The PDK used here is ASAP7 with modified .lib files: the timing, capacitance and power values were changed, while the .lef, .gds and wire RC files are unchanged. All results below are for the modified .lib, and differ from what the original PDK gives.

### src/rtl/arm_defs.sv
// Shared definitions for the ARM immediate encoder: FSM state encoding
// and the field widths of the shifter-operand immediate form.
package arm_defs;

    typedef enum logic {
        ENC_IDLE   = 1'b0,
        ENC_SEARCH = 1'b1
    } enc_state_t;

    localparam int IMM8_W = 8;
    localparam int ROT_W  = 4;

    localparam logic [ROT_W-1:0] MAX_ROT = 4'd15;

endpackage

### src/rtl/imm_encoder_if.sv
// Request/result bundle for the immediate encoder. The master side issues
// start/value and observes the search status and result.
interface imm_encoder_if #(
    parameter int DATA_W = 32,
    parameter int OPR_W  = 12
);
    logic              start;
    logic [DATA_W-1:0] value;
    logic              busy;
    logic              done;
    logic              valid;
    logic [OPR_W-1:0]  shift_operand;

    modport master (
        output start, value,
        input  busy, done, valid, shift_operand
    );

    modport slave (
        input  start, value,
        output busy, done, valid, shift_operand
    );
endinterface

### src/rtl/imm_encoder_rol_even.sv
// Combinational rotate-left by an even amount (2*rot), the inverse direction
// of the Val2 rotate-right used when decoding an immediate.
module rol_even
    import arm_defs::*;
#(
    parameter int DATA_W = 32
) (
    input  logic [DATA_W-1:0] in,
    input  logic [ROT_W-1:0]  rot,
    output logic [DATA_W-1:0] out
);
    logic [ROT_W:0]      amt;
    logic [2*DATA_W-1:0] dbl;

    // Doubling the word turns the rotate into a plain shift; amount 0..30.
    always_comb begin
        amt = {rot, 1'b0};
        dbl = {in, in} << amt;
        out = dbl[2*DATA_W-1:DATA_W];
    end
endmodule

### src/rtl/imm_encoder.sv
// Iterative ARM data-processing immediate encoder. Tries one even rotation
// per cycle, starting at zero so the first hit is the canonical encoding,
// and reports "not encodable" after all sixteen rotations miss.
module imm_encoder
    import arm_defs::*;
#(
    parameter int DATA_W = 32,
    parameter int OPR_W  = 12
) (
    input  logic         clk,
    input  logic         rst_n,
    imm_encoder_if.slave bus
);
    enc_state_t        state;
    logic [DATA_W-1:0] val_q;
    logic [ROT_W-1:0]  rot;
    logic [DATA_W-1:0] cand;
    logic              hit;
    logic              busy_q;
    logic              done_q;
    logic              valid_q;
    logic [OPR_W-1:0]  opr_q;

    rol_even #(.DATA_W(DATA_W)) u_rol (
        .in  (val_q),
        .rot (rot),
        .out (cand)
    );

    // A rotation fits when everything above the low byte is zero.
    always_comb begin
        hit = (cand[DATA_W-1:IMM8_W] == '0);
    end

    // Search FSM; done is a one-cycle pulse, result fields move only with it.
    always_ff @(posedge clk or negedge rst_n) begin
        if (!rst_n) begin
            state   <= ENC_IDLE;
            val_q   <= '0;
            rot     <= '0;
            busy_q  <= 1'b0;
            done_q  <= 1'b0;
            valid_q <= 1'b0;
            opr_q   <= '0;
        end else begin
            done_q <= 1'b0;
            case (state)
                ENC_IDLE: begin
                    if (bus.start) begin
                        val_q  <= bus.value;
                        rot    <= '0;
                        busy_q <= 1'b1;
                        state  <= ENC_SEARCH;
                    end
                end
                ENC_SEARCH: begin
                    if (hit) begin
                        opr_q   <= {rot, cand[IMM8_W-1:0]};
                        valid_q <= 1'b1;
                        done_q  <= 1'b1;
                        busy_q  <= 1'b0;
                        state   <= ENC_IDLE;
                    end else if (rot == MAX_ROT) begin
                        opr_q   <= '0;
                        valid_q <= 1'b0;
                        done_q  <= 1'b1;
                        busy_q  <= 1'b0;
                        state   <= ENC_IDLE;
                    end else begin
                        rot <= rot + 1'b1;
                    end
                end
                default: state <= ENC_IDLE;
            endcase
        end
    end

    assign bus.busy          = busy_q;
    assign bus.done          = done_q;
    assign bus.valid         = valid_q;
    assign bus.shift_operand = opr_q;
endmodule

### src/flat_wrapper.sv
// flat-port wrapper written by rule: the top's interface ports become plain ports
module imm_encoder_flat import arm_defs::*;
#(
    parameter int DATA_W = 32,
    parameter int OPR_W  = 12
)
  (clk, rst_n, bus_start, bus_value, bus_busy, bus_done, bus_valid, bus_shift_operand);
  imm_encoder_if #(.DATA_W(DATA_W), .OPR_W(OPR_W)) bus_i ();
  input  logic clk;
  input  logic rst_n;
  input wire logic [$bits(bus_i.start)-1:0] bus_start;
  input wire logic [$bits(bus_i.value)-1:0] bus_value;
  output wire logic [$bits(bus_i.busy)-1:0] bus_busy;
  output wire logic [$bits(bus_i.done)-1:0] bus_done;
  output wire logic [$bits(bus_i.valid)-1:0] bus_valid;
  output wire logic [$bits(bus_i.shift_operand)-1:0] bus_shift_operand;
  assign bus_i.start = bus_start;
  assign bus_i.value = bus_value;
  assign bus_busy = bus_i.busy;
  assign bus_done = bus_i.done;
  assign bus_valid = bus_i.valid;
  assign bus_shift_operand = bus_i.shift_operand;
  imm_encoder #(.DATA_W(DATA_W), .OPR_W(OPR_W)) u_core (.clk(clk), .rst_n(rst_n), .bus(bus_i));
endmodule
### config.mk
export PLATFORM = asap7
export DESIGN_NAME = imm_encoder_flat
export DESIGN_NICKNAME = d
export VERILOG_FILES = /design/src/rtl/arm_defs.sv /design/src/rtl/imm_encoder_if.sv /design/src/rtl/imm_encoder_rol_even.sv /design/src/rtl/imm_encoder.sv /design/src/flat_wrapper.sv
export SDC_FILE = /design/constraint.sdc
export NUM_CORES = 1
export LEC_CHECK = 0
export BUFFER_PORTS_ARGS = -buffer_cell BUFx2_ASAP7_75t_R
export CELL_PAD_IN_SITES_DETAIL_PLACEMENT = 1
export CELL_PAD_IN_SITES_GLOBAL_PLACEMENT = 1
export CORE_ASPECT_RATIO = 1.75
export CORE_UTILIZATION = 47
export CORNER = TC
export DETAILED_ROUTE_END_ITERATION = 10
export PLACE_DENSITY = 0.81
export SYNTH_ARGS = -nofsm -noshare
export SYNTH_HDL_FRONTEND = slang
export SYNTH_SLANG_ARGS = --single-unit
export TC_NLDM_LIB_FILES = /design/modified/asap7sc7p5t_AO_RVT_TT_nldm_211120.lib /design/modified/asap7sc7p5t_INVBUF_RVT_TT_nldm_220122.lib /design/modified/asap7sc7p5t_OA_RVT_TT_nldm_211120.lib /design/modified/asap7sc7p5t_SIMPLE_RVT_TT_nldm_211120.lib /design/modified/asap7sc7p5t_SEQ_RVT_TT_nldm_220123.lib
### constraint.sdc
# times in ps, capacitances in fF
create_clock -name clk -period 841 [get_ports clk]
set_clock_uncertainty 20 [all_clocks]
set_input_delay 84.1 -clock clk [delete_from_list [all_inputs] [get_ports clk]]
set_output_delay 84.1 -clock clk [all_outputs]
set_load 1 [all_outputs]
### asap7_excerpts/config.mk
# Some lines of asap7/config.mk
# The design's config.mk overrides what is set with ?=.
export DONT_USE_CELLS          = *x1p*_ASAP7* *xp*_ASAP7*
export DONT_USE_CELLS          += SDF* ICG*
export PLACE_DENSITY ?= 0.60
export MIN_ROUTING_LAYER       ?= M2
export MIN_CLK_ROUTING_LAYER   ?= M4
export MAX_ROUTING_LAYER       ?= M7
### asap7_excerpts/tech.lef
# Some lines of asap7/lef/asap7_tech_1x_201209.lef
LAYER M2
  TYPE ROUTING ;
  DIRECTION HORIZONTAL ;
  WIDTH 0.018 ;
  PITCH 0.045 0.036 ;
END M2
LAYER M3
  TYPE ROUTING ;
  DIRECTION VERTICAL ;
  PITCH 0.036 ;
  WIDTH 0.018 ;
END M3
LAYER M4
  TYPE ROUTING ;
  DIRECTION HORIZONTAL ;
  PITCH 0.048 ;
  WIDTH 0.024 ;
END M4
LAYER M5
  TYPE ROUTING ;
  DIRECTION VERTICAL ;
  PITCH 0.048 ;
  WIDTH 0.024 ;
END M5
LAYER M6
  TYPE ROUTING ;
  DIRECTION HORIZONTAL ;
  PITCH 0.064 ;
  WIDTH 0.032 ;
END M6
LAYER M7
  TYPE ROUTING ;
  DIRECTION VERTICAL ;
  PITCH 0.064 ;
  WIDTH 0.032 ;
  TYPE ROUTING ;
  DIRECTION VERTICAL ;
END M7
# Some lines of asap7/lef/asap7sc7p5t_28_R_1x_220121a.lef
SITE asap7sc7p5t
  CLASS CORE ;
  SIZE 0.054 BY 0.270 ;
END asap7sc7p5t
### asap7_excerpts/setRC.tcl
# Some lines of asap7/setRC.tcl
# Resistance in kohm and capacitance in fF, per um of wire. Final timing uses extracted values instead.
set_layer_rc -layer M2 -resistance 4.62311E-02 -capacitance 1.84542E-01
set_layer_rc -layer M3 -resistance 3.63251E-02 -capacitance 1.53955E-01
set_layer_rc -layer M4 -resistance 2.03083E-02 -capacitance 1.89434E-01
set_layer_rc -layer M5 -resistance 1.93005E-02 -capacitance 1.71593E-01
set_layer_rc -layer M6 -resistance 1.18619E-02 -capacitance 1.76146E-01
set_layer_rc -layer M7 -resistance 1.25311E-02 -capacitance 1.47030E-01
set_wire_rc -signal -resistance 3.23151E-02 -capacitance 1.73323E-01
set_wire_rc -clock -resistance 5.13971E-02 -capacitance 1.44549E-01
### asap7_excerpts/modified/cells.lib
/* Modified .lib (not the original ASAP7 values) */
/* An excerpt, not the whole library; the values are the modified ones that the flow read. Cells:
   for some kinds of gate, the type with the most total area after synthesis (run 1). Some cells of
   the worst setup path after layout (run 1) are included. Some of that path's arcs have their delay
   table, with only the index points near the path's slews and loads. Of an arc's conditions, only
   those that set its delay on the path are kept. Further tables are examples, with their first few
   index points only. Units and nominal conditions, the same in each file, are given once.
   Everything else is left out. */
/* /design/modified/asap7sc7p5t_AO_RVT_TT_nldm_211120.lib (modified) */
library (asap7sc7p5t_AO_RVT_TT_nldm_211120) {
  delay_model : table_lookup;
  capacitive_load_unit (1,ff);
  leakage_power_unit : "1pW";
  time_unit : "1ps";
  voltage_unit : "1V";
  nom_voltage : 0.7;
  lu_table_template (delay_template_7x7_x1) {
    variable_1 : input_net_transition;
    variable_2 : total_output_net_capacitance;
  }
  power_lut_template (power_template_7x7_x1) {
    variable_1 : input_transition_time;
    variable_2 : total_output_net_capacitance;
  }
  cell (AO21x1_ASAP7_75t_R) {
    area : 0.08748;
    leakage_power () {
      value : 105.56;
    }
    pin (Y) {
      direction : output;
      function : "(A1 * A2) + (B)";
      internal_power () {
        related_pin : "B";
        when : "(!A1 * !A2)";
        rise_power (power_template_7x7_x1) {
          index_1 ("5, 10, 20");
          index_2 ("0.72, 1.44, 2.88");
          values ( \
            "0.129372, 0.134561, 0.13881", \
            "0.124047, 0.128943, 0.133348", \
            "0.11883, 0.122956, 0.128515" \
          );
        }
      }
    }
    pin (A1) {
      direction : input;
      capacitance : 0.67279;
    }
    pin (A2) {
      direction : input;
      capacitance : 0.689724;
    }
    pin (B) {
      direction : input;
      capacitance : 0.690592;
    }
  }
  cell (AO222x2_ASAP7_75t_R) {
    area : 0.17496;
    pin (Y) {
      direction : output;
      function : "(A1 * A2) + (B1 * B2) + (C1 * C2)";
      timing () {
        related_pin : "B1";
        timing_sense : positive_unate;
        timing_type : combinational;
        when : "(A1 * !A2 * B2 * C1 * !C2)";
        cell_fall (delay_template_7x7_x1) {
          index_1 ("10, 20, 40");
          index_2 ("1.44, 2.88, 5.76, 11.52");
          values ( \
            "72.4844, 79.9547, 91.6769, 111.079", \
            "76.4374, 83.8753, 95.7236, 115.089", \
            "84.7909, 92.2539, 104.045, 123.425" \
          );
        }
      }
    }
    pin (A1) {
      direction : input;
      capacitance : 0.66303;
    }
    pin (A2) {
      direction : input;
      capacitance : 0.622746;
    }
    pin (B1) {
      direction : input;
      capacitance : 0.658722;
    }
    pin (B2) {
      direction : input;
      capacitance : 0.603846;
    }
    pin (C1) {
      direction : input;
      capacitance : 0.712864;
    }
    pin (C2) {
      direction : input;
      capacitance : 0.660402;
    }
  }
}
/* /design/modified/asap7sc7p5t_INVBUF_RVT_TT_nldm_220122.lib (modified) */
library (asap7sc7p5t_INVBUF_RVT_TT_nldm_211120) {
  lu_table_template (delay_template_7x7_x1) {
    variable_1 : input_net_transition;
    variable_2 : total_output_net_capacitance;
  }
  cell (BUFx2_ASAP7_75t_R) {
    area : 0.0729;
    leakage_power () {
      value : 201.91;
    }
    pin (Y) {
      direction : output;
      function : "A";
    }
    pin (A) {
      direction : input;
      capacitance : 0.646478;
    }
  }
  cell (BUFx6f_ASAP7_75t_R) {
    area : 0.1458;
    pin (Y) {
      direction : output;
      function : "A";
      timing () {
        related_pin : "A";
        timing_sense : positive_unate;
        timing_type : combinational;
        cell_rise (delay_template_7x7_x1) {
          index_1 ("40, 80, 160");
          index_2 ("11.52, 23.04, 46.08, 92.16");
          values ( \
            "50.3651, 63.1318, 87.8938, 137.286", \
            "61.5459, 74.3291, 99.1509, 148.454", \
            "76.6176, 89.4434, 114.147, 163.536" \
          );
        }
      }
    }
    pin (A) {
      direction : input;
      capacitance : 1.45547;
    }
  }
  cell (INVx1_ASAP7_75t_R) {
    area : 0.04374;
    leakage_power () {
      value : 62.9253;
    }
    pin (Y) {
      direction : output;
      function : "!A";
      timing () {
        related_pin : "A";
        timing_sense : negative_unate;
        timing_type : combinational;
        cell_rise (delay_template_7x7_x1) {
          index_1 ("5, 10");
          index_2 ("0.72, 1.44");
          values ( \
            "11.0514, 15.746", \
            "13.919, 18.5854" \
          );
        }
      }
    }
    pin (A) {
      direction : input;
      capacitance : 0.830704;
    }
  }
}
/* /design/modified/asap7sc7p5t_OA_RVT_TT_nldm_211120.lib (modified) */
library (asap7sc7p5t_OA_RVT_TT_nldm_211120) {
  lu_table_template (delay_template_7x7_x1) {
    variable_1 : input_net_transition;
    variable_2 : total_output_net_capacitance;
  }
  power_lut_template (power_template_7x7_x1) {
    variable_1 : input_transition_time;
    variable_2 : total_output_net_capacitance;
  }
  cell (OA211x2_ASAP7_75t_R) {
    area : 0.11664;
    leakage_power () {
      value : 134.679;
    }
    pin (Y) {
      direction : output;
      function : "(A1 * B * C) + (A2 * B * C)";
      internal_power () {
        related_pin : "C";
        when : "(!A1 * A2 * B)";
        rise_power (power_template_7x7_x1) {
          index_1 ("5, 10, 20");
          index_2 ("1.44, 2.88, 5.76");
          values ( \
            "0.240835, 0.248746, 0.258853", \
            "0.238313, 0.246402, 0.257203", \
            "0.236516, 0.243985, 0.254137" \
          );
        }
      }
    }
    pin (A1) {
      direction : input;
      capacitance : 0.600353;
    }
    pin (A2) {
      direction : input;
      capacitance : 0.635797;
    }
    pin (B) {
      direction : input;
      capacitance : 0.484389;
    }
    pin (C) {
      direction : input;
      capacitance : 0.497478;
    }
  }
  cell (OA21x2_ASAP7_75t_R) {
    area : 0.10206;
    pin (Y) {
      direction : output;
      function : "(A1 * B) + (A2 * B)";
      timing () {
        related_pin : "A1";
        timing_sense : positive_unate;
        timing_type : combinational;
        cell_fall (delay_template_7x7_x1) {
          index_1 ("40, 80");
          index_2 ("1.44, 2.88, 5.76");
          values ( \
            "59.9642, 66.4682, 77.2358", \
            "72.7262, 79.6446, 90.7754" \
          );
        }
      }
    }
    pin (A1) {
      direction : input;
      capacitance : 0.682261;
    }
    pin (A2) {
      direction : input;
      capacitance : 0.719416;
    }
    pin (B) {
      direction : input;
      capacitance : 0.704364;
    }
  }
}
/* /design/modified/asap7sc7p5t_SIMPLE_RVT_TT_nldm_211120.lib (modified) */
library (asap7sc7p5t_SIMPLE_RVT_TT_nldm_211120) {
  lu_table_template (delay_template_7x7_x1) {
    variable_1 : input_net_transition;
    variable_2 : total_output_net_capacitance;
  }
  cell (AND3x1_ASAP7_75t_R) {
    area : 0.08748;
    leakage_power () {
      value : 109.828;
    }
    pin (Y) {
      direction : output;
      function : "(A * B * C)";
      timing () {
        related_pin : "A";
        timing_sense : positive_unate;
        timing_type : combinational;
        cell_rise (delay_template_7x7_x1) {
          index_1 ("5, 10, 20");
          index_2 ("0.72, 1.44, 2.88");
          values ( \
            "42.2732, 49.5732, 62.0576", \
            "44.7741, 52.1654, 64.5064", \
            "50.3056, 57.4845, 69.9471" \
          );
        }
      }
    }
    pin (A) {
      direction : input;
      capacitance : 0.542575;
    }
    pin (B) {
      direction : input;
      capacitance : 0.508774;
    }
    pin (C) {
      direction : input;
      capacitance : 0.508107;
    }
  }
  cell (NAND2x1_ASAP7_75t_R) {
    area : 0.08748;
    leakage_power () {
      value : 83.0243;
    }
    pin (Y) {
      direction : output;
      function : "(!A) + (!B)";
      timing () {
        related_pin : "A";
        timing_sense : negative_unate;
        timing_type : combinational;
        cell_fall (delay_template_7x7_x1) {
          index_1 ("40, 80");
          index_2 ("1.44, 2.88");
          values ( \
            "21.8542, 28.8195", \
            "27.4873, 36.4014" \
          );
        }
      }
    }
    pin (A) {
      direction : input;
      capacitance : 1.27734;
    }
    pin (B) {
      direction : input;
      capacitance : 1.27753;
    }
  }
  cell (NOR2x1_ASAP7_75t_R) {
    area : 0.08748;
    leakage_power () {
      value : 101.758;
    }
    pin (Y) {
      direction : output;
      function : "(!A * !B)";
      timing () {
        related_pin : "A";
        timing_sense : negative_unate;
        timing_type : combinational;
        cell_rise (delay_template_7x7_x1) {
          index_1 ("5, 10, 20");
          index_2 ("0.72, 1.44, 2.88");
          values ( \
            "13.4844, 17.5607, 25.5911", \
            "15.669, 19.7775, 27.8496", \
            "19.1375, 23.7092, 31.8246" \
          );
        }
      }
    }
    pin (A) {
      direction : input;
      capacitance : 1.1015;
    }
    pin (B) {
      direction : input;
      capacitance : 1.1189;
    }
  }
  cell (OR3x1_ASAP7_75t_R) {
    area : 0.08748;
    leakage_power () {
      value : 83.9685;
    }
    pin (Y) {
      direction : output;
      function : "(A) + (B) + (C)";
    }
    pin (A) {
      direction : input;
      capacitance : 0.573764;
    }
    pin (B) {
      direction : input;
      capacitance : 0.53647;
    }
    pin (C) {
      direction : input;
      capacitance : 0.536748;
    }
  }
  cell (OR4x1_ASAP7_75t_R) {
    area : 0.10206;
    pin (Y) {
      direction : output;
      function : "(A) + (B) + (C) + (D)";
      timing () {
        related_pin : "A";
        timing_sense : positive_unate;
        timing_type : combinational;
        cell_fall (delay_template_7x7_x1) {
          index_1 ("20, 40");
          index_2 ("0.72, 1.44, 2.88");
          values ( \
            "36.6183, 40.901, 47.8146", \
            "42.6376, 46.8898, 53.7494" \
          );
        }
      }
    }
    pin (A) {
      direction : input;
      capacitance : 0.57829;
    }
    pin (B) {
      direction : input;
      capacitance : 0.535299;
    }
    pin (C) {
      direction : input;
      capacitance : 0.531344;
    }
    pin (D) {
      direction : input;
      capacitance : 0.550215;
    }
  }
  cell (TIEHIx1_ASAP7_75t_R) {
    area : 0.04374;
    leakage_power () {
      value : 1.35909;
    }
    pin (H) {
      direction : output;
      function : "1";
    }
  }
}
/* /design/modified/asap7sc7p5t_SEQ_RVT_TT_nldm_220123.lib (modified) */
library (asap7sc7p5t_SEQ_RVT_TT_nldm_220123) {
  lu_table_template (delay_template_7x7) {
    variable_1 : input_net_transition;
    variable_2 : total_output_net_capacitance;
  }
  power_lut_template (passive_power_template_7x1) {
    variable_1 : input_transition_time;
  }
  cell (DFFASRHQNx1_ASAP7_75t_R) {
    area : 0.37908;
    leakage_power () {
      value : 328.953;
    }
    pin (QN) {
      direction : output;
      function : "IQN";
      timing () {
        related_pin : "CLK";
        timing_sense : non_unate;
        timing_type : rising_edge;
        cell_rise (delay_template_7x7) {
          index_1 ("40, 80");
          index_2 ("2.88, 5.76, 11.52");
          values ( \
            "86.2615, 102.344, 130.017", \
            "95.2704, 111.352, 139.046" \
          );
        }
      }
    }
    pin (CLK) {
      direction : input;
      capacitance : 0.573995;
      internal_power () {
        when : "(!D * !RESETN * !SETN * !QN)";
        rise_power (passive_power_template_7x1) {
          index_1 ("5, 10");
          values ( \
            "0.301726, 0.298442" \
          );
        }
      }
    }
    pin (D) {
      direction : input;
      capacitance : 0.696482;
    }
    pin (RESETN) {
      direction : input;
      capacitance : 0.91734;
    }
    pin (SETN) {
      direction : input;
      capacitance : 1.33852;
    }
    ff (IQN,IQNN) {
      clear : "!SETN";
      clocked_on : "CLK";
      next_state : "!D";
      preset : "!RESETN";
    }
  }
}
(results with the modified .lib)
### Cells and area after synthesis (run 1), for the excerpt's cell types

Instances and area
* DFFASRHQNx1: number 52, area 19.712 µm²
* OA211x2: number 56, area 6.532 µm²
* AO21x1: number 61, area 5.336 µm²
* NAND2x1: number 36, area 3.149 µm²
* AND3x1: number 34, area 2.974 µm²
* INVx1: number 50, area 2.187 µm²
* OA21x2: number 21, area 2.143 µm²
* BUFx2: number 22, area 1.604 µm²
* OR3x1: number 15, area 1.312 µm²
* OR4x1: number 7, area 0.714 µm²
* BUFx6f: number 3, area 0.437 µm²
* NOR2x1: number 5, area 0.437 µm²
* AO222x2: number 2, area 0.350 µm²
* TIEHIx1: number 1, area 0.044 µm²
* other types (19): number 82, area 9.637 µm²
* all cells: number 447, area 56.570 µm²

### Slew, load and delay along the final worst setup path (run 1)

Loads are pin plus wire capacitance. Wire resistance can move a delay away from a plain table lookup.

* kind: register -> register
* clock arrival at the launching flip-flop: 104.8 ps

Arcs
* DFFASRHQNx1: pins CLK->QN, transitions rise->rise, input wire delay 0.0 ps, input slew 52.2 ps, fanout 3, output load 3.39 fF, arc delay 91.7 ps, arrival at the output 196.5 ps
* BUFx6f: pins A->Y, transitions rise->rise, input wire delay 0.3 ps, input slew 50.6 ps, fanout 35, output load 33.42 fF, arc delay 66.6 ps, arrival at the output 263.4 ps
* BUFx6f: pins A->Y, transitions rise->rise, input wire delay 15.5 ps, input slew 106.8 ps, fanout 15, output load 13.63 fF, arc delay 68.5 ps, arrival at the output 347.5 ps
* NAND2x1: pins A->Y, transitions rise->fall, input wire delay 1.1 ps, input slew 43.1 ps, fanout 2, output load 1.44 fF, arc delay 22.3 ps, arrival at the output 370.8 ps
* OA211x2: pins B->Y, transitions fall->fall, input wire delay 0.1 ps, input slew 33.7 ps, fanout 1, output load 0.95 fF, arc delay 81.8 ps, arrival at the output 452.7 ps
* AO21x1: pins B->Y, transitions fall->fall, input wire delay 0.1 ps, input slew 30.7 ps, fanout 3, output load 2.40 fF, arc delay 56.9 ps, arrival at the output 509.7 ps
* OR4x1: pins A->Y, transitions fall->fall, input wire delay 0.2 ps, input slew 38.1 ps, fanout 2, output load 1.26 fF, arc delay 45.2 ps, arrival at the output 555.1 ps
* AO222x2: pins B1->Y, transitions fall->fall, input wire delay 0.1 ps, input slew 19.1 ps, fanout 3, output load 3.39 fF, arc delay 85.5 ps, arrival at the output 640.7 ps
* OA211x2: pins A2->Y, transitions fall->fall, input wire delay 0.1 ps, input slew 39.1 ps, fanout 5, output load 3.78 fF, arc delay 89.2 ps, arrival at the output 730.0 ps
* OA21x2: pins A1->Y, transitions fall->fall, input wire delay 0.4 ps, input slew 52.4 ps, fanout 3, output load 2.26 fF, arc delay 67.6 ps, arrival at the output 798.0 ps
* AO222x2: pins B1->Y, transitions fall->fall, input wire delay 0.1 ps, input slew 28.1 ps, fanout 1, output load 0.83 fF, arc delay 76.6 ps, arrival at the output 874.8 ps

* data arrival time: 874.9 ps
* required time: 926.2 ps
* path slack: 51.4 ps

(results with the modified .lib)
==> results.toml, run 1 <==
[timing]
setup_viol = 0
fin_crit_ps = 790
hold_violations = 0
clock.fmax_mhz = 1270
tightest_slew_ps = 183
period_share = 0.939
rsz0062_at_grt = "no"
fin_setup_tns_ps = 0
slew_viol_final = 0
slew_headroom = 0.427

[setup_path]
cp_data_arrival_time_ps = 875
crit_path_start_kind = "register"
rr_startpoint = "u_core.rot[1]$_DFFE_PN0P_"
required_ps = 926
crit_fanout = 35
r2r_slack_ps = 51
r2r_cells = 10
rr_endpoint = "u_core.rot[3]$_DFFE_PN0P_"
path_class = "register to register"
cp-end-kind = "register"

[power]
p_leak_nw = 46.6
ir_drop_v = 0.00257
total_power_uw = 644
power_density_nw_per_um2 = 9950

[clock_network]
clock-sinks = 52
cts_made_buffers = 5
h-tree-depth = 2
cts-root-buf = "BUFx4"
clkLatencyLatePin_ps = 105
clock_path_buffers = 2
path_clk_slew_ps = 52
cts_tree = "built"

[synthesis]
syn_inst = 447
synth-seq-cells = 52
syn_area_per_cell_um2 = 0.127
syn_area_um2 = 56.6
synth_warnings = 1
ys_types = 33
ys_seq_area_frac = 0.348

[hold_path]
min_path_type = "primary input to async pin"

[layout]
final_cell_mix = "AO21x1 (61), OA211x2 (56), BUFx2 (53)"
register_area_um2 = 19.7
post-route-cell-area_um2 = 64.7
num-fill-cells = 892
final_nets = 570
syn_to_final_growth_pct = 14.3
layout_commonest_cell = "AO21x1"
instances_no_fill = 642
drive_gt1_frac = 0.366
multiInputGateArea_um2 = 31.5
antenna_cells = 0

[grt]
grt_pass1_wl_um = 2120
track_usage = 0.0987
grt_max_degree = 36
grt_remaining_overflow = 0
grt_pass1_vias = 4404

[route]
ant_nets = 0
wl_m4_um = 77
via_count = 4450
drt-pass1-iter-count = 4
drc_errors = 0
wl_per_cell_um = 2.13
via_per_inst = 6.93
wl_m3_um = 781
routed_wl_um = 1370
wl_m2_um = 442
first_iter_violations = 126

[run_status]
status = "finished, final reports clean"

[place]
gp_congestion = 0.619
placed_area_um2 = 63.7
hpwl_um = 1110
place_inst = 631
port_buffers = 49

[die]
die_w_um = 10.3
rows = 53
core_um2 = 118
die-area_um2 = 170
start_util = 0.478
die_y_um = 16.5
io_pins = 50

[flow_run]
maxCapViolCount = 0
[critical path, cell delays in order, from the launching register on]
cell and delay [ps]:
DFFASRHQNx1 92, BUFx6f 67, BUFx6f 69, NAND2x1 22, OA211x2 82, AO21x1 57, OR4x1 45, AO222x2 85
OA211x2 89, OA21x2 68, AO222x2 77
[timing repair]
item / in CTS / in global routing
gates resized for setup: 0 / 0
endpoints found under the hold margin: 26 / 1
hold buffers: 2 / 1
setup buffers: 0 / 0
[sequential cells by signal, indices dropped and copies added (netlist names)]
name	flops
u_core.bus.done	1
u_core.bus.valid	1
u_core.state	1
u_core.rot	4
u_core.bus.busy	1
u_core.val_q	32
u_core.bus.shift_operand	12
[worst max-delay path by stage]
stage                                    startpoint                                  endpoint  cells past startpoint
after floorplan           u_core.rot[0]$_DFFE_PN0P_  u_core.bus.shift_operand[10]$_DFFE_PN0P_                     10
after global placement    u_core.rot[1]$_DFFE_PN0P_                 u_core.rot[3]$_DFFE_PN0P_                      9
after detailed placement  u_core.rot[1]$_DFFE_PN0P_                 u_core.rot[3]$_DFFE_PN0P_                     10
after CTS                 u_core.rot[1]$_DFFE_PN0P_                 u_core.rot[3]$_DFFE_PN0P_                     10
after global routing      u_core.rot[1]$_DFFE_PN0P_                 u_core.rot[3]$_DFFE_PN0P_                     10
final                     u_core.rot[1]$_DFFE_PN0P_                 u_core.rot[3]$_DFFE_PN0P_                     10
[power breakdown]
group          leakage (nW)  switching, mW  total, mW  internal, mW
Combinational          35.7          0.221      0.466         0.244
Clock                  1.29         0.0258     0.0388        0.0130
Sequential             9.62         0.0278      0.139         0.111
[cells in the mapped netlist (all sizes together)]
library cell	number	area, um2
OR2	9	0.787
NAND2	36	3.15
AO221	3	0.437
AO211	3	0.700
AO222	2	0.350
AOI211	1	0.175
OA211	56	6.53
INV	52	2.32
OR4	7	0.714
OA22	2	0.292
AOI221	1	0.204
TIEHI	1	0.0437
AND3	34	2.97
BUF	34	3.03
OR3	16	1.41
AO32	2	0.233
AND2	20	1.75
AO22	17	2.33
AOI21	2	0.233
OR5	9	1.05
DFFASRHQN	52	19.7
OA31	1	0.219
OA21	21	2.14
AO21	61	5.34
NOR2	5	0.437
[kinds of logic after synthesis]
group,count (synthesis),synth area share
AO/OA/AOI/OAI,172,0.339
AND/OR/NAND/NOR,136,0.217
other,1,0.000773
buffers and inverters,86,0.0946
flip-flops,52,0.348
[routing by layer]
metal	global-route usage	part of all wire	vias to the layer above
M2	0.176	0.32	2450
M1	-	-	1738
M6	0	0	0
M5	0.0384	0.050	0
M3	0.240	0.57	212
M7	0	0	-
M4	0.0198	0.056	50
[through the flow]
stage	setup slack [ps]	utilization	hold WS [ps]
4_1_cts	63.8	0.546	4.19
3_3_place_gp	78.9	0.539	87.4
2_1_floorplan	144	-	40.0
5_1_grt	45.8	0.547	2.37
3_5_place_dp	66.9	0.539	88.9
6_report	51.4	0.547	1.25
[final cells by class]
cell class | count | share of cell area
clock buffers | 8 | 0.0120
tie cells | 52 | 0.0352
multi-input cells | 308 | 0.487
well taps | 106 | 0.0478
flip-flops and latches | 52 | 0.305
inverters | 52 | 0.0359
repair buffers | 64 | 0.0778
Power figures use the tool's default switching activity.
==> run 2: changes to the inputs <==
- CORE_MARGIN: unset -> 3
- CORE_UTILIZATION: 47 -> 51
- PLACE_DENSITY: 0.81 -> 0.87
- SKIP_CTS_REPAIR_TIMING: unset -> 1
- clock period: 841 -> 940 ps (I/O delays scaled with it)
(results with the modified .lib)
==> run 2 against run 1 <==
  * Die area grew 64%
  * Routed wire length grew 7.5%
  * Critical path type unchanged
  * Critical endpoint unchanged
  * Combinational power fell by 11%
  * First-iteration DRC count decreased by 9.5%
  * Critical path depth is 1 lower
  * Largest power group unchanged
  * Register-to-register slack gained 58 ps
  * Clock power up 14%
  * Highest routed layer unchanged
==> results.toml, run 2 (synthesized netlist as in run 1, its figures left out) <==
[die]
io_pins = 50
start_util = 0.532
die_w_um = 14.0
die-area_um2 = 278
rows = 50
die_y_um = 19.9
core_um2 = 106

[timing]
hold_violations = 0
clock.fmax_mhz = 1200
fin_crit_ps = 831
slew_viol_final = 0
period_share = 0.884
tightest_slew_ps = 243
rsz0062_at_grt = "no"
fin_setup_tns_ps = 0
setup_viol = 0
slew_headroom = 0.240

[layout]
antenna_cells = 0
final_cell_mix = "AO21x1 (61), OA211x2 (56), DFFASRHQNx1 (52), TIEHIx1 (52)"
num-fill-cells = 876
largest_reg_flops = 32
layout_commonest_cell = "AO21x1"
final_nets = 566
drive_gt1_frac = 0.361
largest-register = "u_core.val_q"
syn_to_final_growth_pct = 14.1
post-route-cell-area_um2 = 64.5

[setup_path]
r2r_cells = 9
r2r_slack_ps = 109
required_ps = 1019
cp_data_arrival_time_ps = 911
crit_fanout = 17
path_class = "register to register"
cp-end-kind = "register"
crit_path_start_kind = "register"

[grt]
grt_max_degree = 36
grt_pass1_vias = 4356
grt_pass1_wl_um = 2270
grt_remaining_overflow = 0
track_usage = 0.0637

[route]
routed_wl_um = 1470
wl_per_cell_um = 2.33
drt-pass1-iter-count = 4
via_count = 4497
drc_errors = 0
ant_nets = 0
first_iter_violations = 114
via_per_inst = 7.12

[clock_network]
cts_made_buffers = 5
clock-sinks = 52
h-tree-depth = 2
cts_tree = "built"
clock_path_buffers = 2
cts-root-buf = "BUFx4"
path_clk_slew_ps = 53
clkLatencyLatePin_ps = 105

[hold_path]
min_path_type = "primary input to register"
hold_depth = 2

[power]
power_frac_clock = 0.076
p_int_uw = 338
combPwrFrac = 0.705
p_seq_frac = 0.219
p_sw_frac = 0.423
p_leak_nw = 46.9
ir_drop_v = 0.00189
switching_power_uw = 248
power_density_nw_per_um2 = 9070
total_power_uw = 585

[place]
gp_congestion = 0.594
port_buffers = 49
placed_area_um2 = 63.3
hpwl_um = 1200

[flow_run]
maxCapViolCount = 0

[run_status]
status = "finished, final reports clean"
[run 2: changes by cell type in the layout (fill, tap and decap cells not counted)]
cell    previous run  this run
BUFx24             0         1
BUFx2             53        50
BUFx3             10         8
[run 2: worst max-delay path: stages (launching register included)]
cell and delay [ps]:
DFFASRHQNx1 155, BUFx3 102, NAND2x1 31, OA211x2 81
AO21x1 55, OR4x1 52, AO222x2 91, OA211x2 88
OA21x2 67, AO222x2 78
[run 2: metal layers]
layer | GRT usage | wire (um) | up-vias
M1 | - | - | 1730
M2 | 0.110 | 458 | 2509
M3 | 0.149 | 822 | 216
M4 | 0.0228 | 122 | 42
M5 | 0.0228 | 70 | 0
M6 | 0 | 0 | 0
M7 | 0 | 0 | -
[run 2: area by class of cell]
class                      instances  area, um2  share of cell area
clock buffer                       8       1.14              0.0176
sequential                        52       19.7               0.305
timing repair buffer              60       4.71              0.0730
tie                               52       2.27              0.0352
inverter                          52       2.32              0.0359
tap                              100       2.92              0.0452
multi-input combinational        308       31.5               0.488
[run 2: path summary, 6_finish.rpt]
check	start	end
worst max-delay path	u_core.rot[1]$_DFFE_PN0P_	u_core.rot[3]$_DFFE_PN0P_
worst min-delay path	bus_value[16]	u_core.val_q[16]$_DFFE_PN0P_
worst max register to register	u_core.rot[1]$_DFFE_PN0P_	u_core.rot[3]$_DFFE_PN0P_
worst min register to register	u_core.bus.shift_operand[3]$_DFFE_PN0P_	u_core.bus.shift_operand[3]$_DFFE_PN0P_
max in group asynchronous	rst_n	u_core.val_q[6]$_DFFE_PN0P_
min in group asynchronous	rst_n	u_core.rot[0]$_DFFE_PN0P_
[run 2: stage by stage]
step,std cells,utilization,hold slack (ps),setup WS (ps)
after global routing,632,0.606,0.774,90.4
after floorplan,498,-,49.9,243
after global placement,623,0.595,88.1,127
final,632,0.606,6.01,109
after detailed placement,623,0.595,87.3,121
after CTS,631,0.606,-14.6,112
[run 2: power groups by stage]
stage	combinational [mW]	clock (mW)	sequential, mW
finish	0.413	0.0444	0.128
global placement	0.403	0	0.130
detailed placement	0.407	0	0.131
floorplan	0.375	0	0.124
global route	0.425	0.0461	0.130
CTS	0.408	0.0447	0.128
==> run 3: changes to the inputs <==
- SYNTH_HIERARCHICAL: unset -> 1
- SYNTH_MINIMUM_KEEP_SIZE: unset -> 0
(results with the modified .lib)
==> run 3 against run 2 <==
  * Design area increased by 6.0%
  * Via count up 2.0%
  * Sequential power down 9%
  * Setup slack worse by 45 ps
==> results.toml, run 3 <==
[die]
core_um2 = 115
die_y_um = 20.5
rows = 52
die-area_um2 = 293
die_w_um = 14.3
start_util = 0.531
io_pins = 50

[route]
drc_errors = 0
drt-pass1-iter-count = 4
via_per_inst = 6.73
routed_wl_um = 1400
via_count = 4588
ant_nets = 0
first_iter_violations = 67
wl_per_cell_um = 2.05

[layout]
final_cell_mix = "INVx1 (84), OA21x2 (69), AO22x1 (61)"
layout_commonest_cell = "INVx1"
syn_to_final_growth_pct = 11.9
final_nets = 612
drive_gt1_frac = 0.275
antenna_cells = 0
largest-register = "u_core/val_q"
largest_reg_flops = 32
num-fill-cells = 940

[setup_path]
cp_data_arrival_time_ps = 938
crit_fanout = 42
crit_path_start_kind = "register"
path_class = "register to register"
cp-end-kind = "register"
required_ps = 1002

[place]
gp_congestion = 0.627
hpwl_um = 1130
port_buffers = 49

[grt]
busiest_layer = "M3"
grtUsagem4 = 0.0214
track_usage = 0.0570
grt_pass1_wl_um = 2210
use_m3 = 0.131
grt_pass1_vias = 4442
m2_usage = 0.101
grt_max_degree = 47
grt_remaining_overflow = 0

[clock_network]
cts_made_buffers = 5
clkLatencyLatePin_ps = 106
clock_path_buffers = 2
cts_tree = "built"
h-tree-depth = 2
clock-sinks = 52
path_clk_slew_ps = 55
cts-root-buf = "BUFx4"

[synthesis]
yosys-top-cells-count = "INVx1 (87), OA21x2 (69), AO22x1 (61)"
yosysTopAreaCellShare = 0.322
ys_seq_area_frac = 0.322
syn_area_um2 = 61.2
synth_area_leader_cell = "DFFASRHQNx1"
synth_ff_type = "DFFASRHQNx1"
synth_area_leaders = "DFFASRHQNx1 (32%), AO22x1 (13%), OA21x2 (12%)"
ys_types = 28
syn_inst = 497
synth.most_common_cell = "INVx1"
synth-seq-cells = 52
syn_area_per_cell_um2 = 0.123
synth_warnings = 34
async_reset_ff_frac = 1.00

[hold_path]
min_path_type = "primary input to async pin"

[timing]
fin_crit_ps = 876
period_share = 0.932
slew_headroom = 0.0958
setup_viol = 0
clock.fmax_mhz = 1140
holdWs_ps = 18.4
rsz0062_at_grt = "no"
fin_setup_tns_ps = 0
slew_viol_final = 0
tightest_slew_ps = 289
hold_violations = 0

[power]
ir_drop_v = 0.00218
power_density_nw_per_um2 = 9790
p_leak_nw = 47.2
total_power_uw = 670

[run_status]
status = "finished, final reports clean"

[flow_run]
maxCapViolCount = 0
-- run 3: cell types whose count changed after synthesis, moves of 6 or more --
cell     delta
INVx1      +37
BUFx2       +7
AOI21x1    +11
AO21x1     -30
BUFx3       -6
NOR2x1     +17
AO22x1     +51
OA211x2    -55
OA21x2     +48
OAI21x1    +20
OR3x1      -13
AND2x2     -17
-- run 3: final timing paths --
path	from	endpoint	slack, ps	cells after the start
max reg2reg	u_core/rot[1]$_DFFE_PN0P_	u_core/bus.shift_operand[3]$_DFFE_PN0P_	64	12
min reg2reg	u_core/rot[3]$_DFFE_PN0P_	u_core/rot[3]$_DFFE_PN0P_	69	1
min	rst_n	u_core/bus.shift_operand[7]$_DFFE_PN0P_	18	3
min in group clk	bus_value[27]	u_core/val_q[27]$_DFFE_PN0P_	19	3
max in group asynchronous	rst_n	u_core/val_q[4]$_DFFE_PN0P_	732	4
max	u_core/rot[1]$_DFFE_PN0P_	u_core/bus.shift_operand[3]$_DFFE_PN0P_	64	12
-- run 3: cell type report --
type                            instances  area [um2]  area share
Clock inverter                          2       0.160     0.00234
Multi-Input combinational cell        319        33.8       0.494
Tie cell                               52        2.27      0.0332
Clock buffer                            6       0.627     0.00916
Sequential cell                        52        19.7       0.288
Tap cell                              104        3.03      0.0443
Timing Repair Buffer                   60        4.91      0.0718
Inverter                               87        3.88      0.0567
-- run 3: per-layer routing --
layer / wire, um / share of wire
M2: 464 / 0.33
M3: 751 / 0.54
M4: 113 / 0.081
M5: 67 / 0.048
M6: 0 / 0
M7: 0 / 0
-- run 3: critical path, cell delays in order, from the launching register on --
cell         delay (ps)
DFFASRHQNx1         113
INVx3                80
BUFx24               95
NAND2x1              38
OA21x2               60
AO22x1               63
OA21x2               61
AOI21x1              21
OR4x1                47
OR5x1                59
OR3x1                40
NOR2x1               67
AO22x2               70
-- run 3: report_power, final --
part / leakage (nW) / internal, mW / switching [mW] / total [mW]
logic: 36.1 / 0.249 / 0.268 / 0.517
registers: 9.75 / 0.103 / 0.0135 / 0.116
clock network: 1.31 / 0.0115 / 0.0255 / 0.0371
-- run 3: cell families after synthesis --
logic type / count (synthesis) / share of synthesized area
AND/OR/NAND/NOR: 106 / 0.156
buffers and inverters: 125 / 0.124
XOR/XNOR: 1 / 0.00262
flip-flops: 52 / 0.322
AO/OA/AOI/OAI: 212 / 0.395
other: 1 / 0.000715
-- run 3: metrics by stage --
| stage | setup WS (ps) | util | instance area [um2] | instances |
|---|---|---|---|---|
| 2_1_floorplan | 175 | - | 63.4 | 548 |
| 3_3_place_gp | 101 | 0.585 | 67.4 | 671 |
| 3_5_place_dp | 86.0 | 0.585 | 67.4 | 671 |
| 4_1_cts | 75.1 | 0.592 | 68.2 | 679 |
| 5_1_grt | 40.7 | 0.594 | 68.4 | 682 |
| 6_report | 63.7 | 0.594 | 68.4 | 682 |
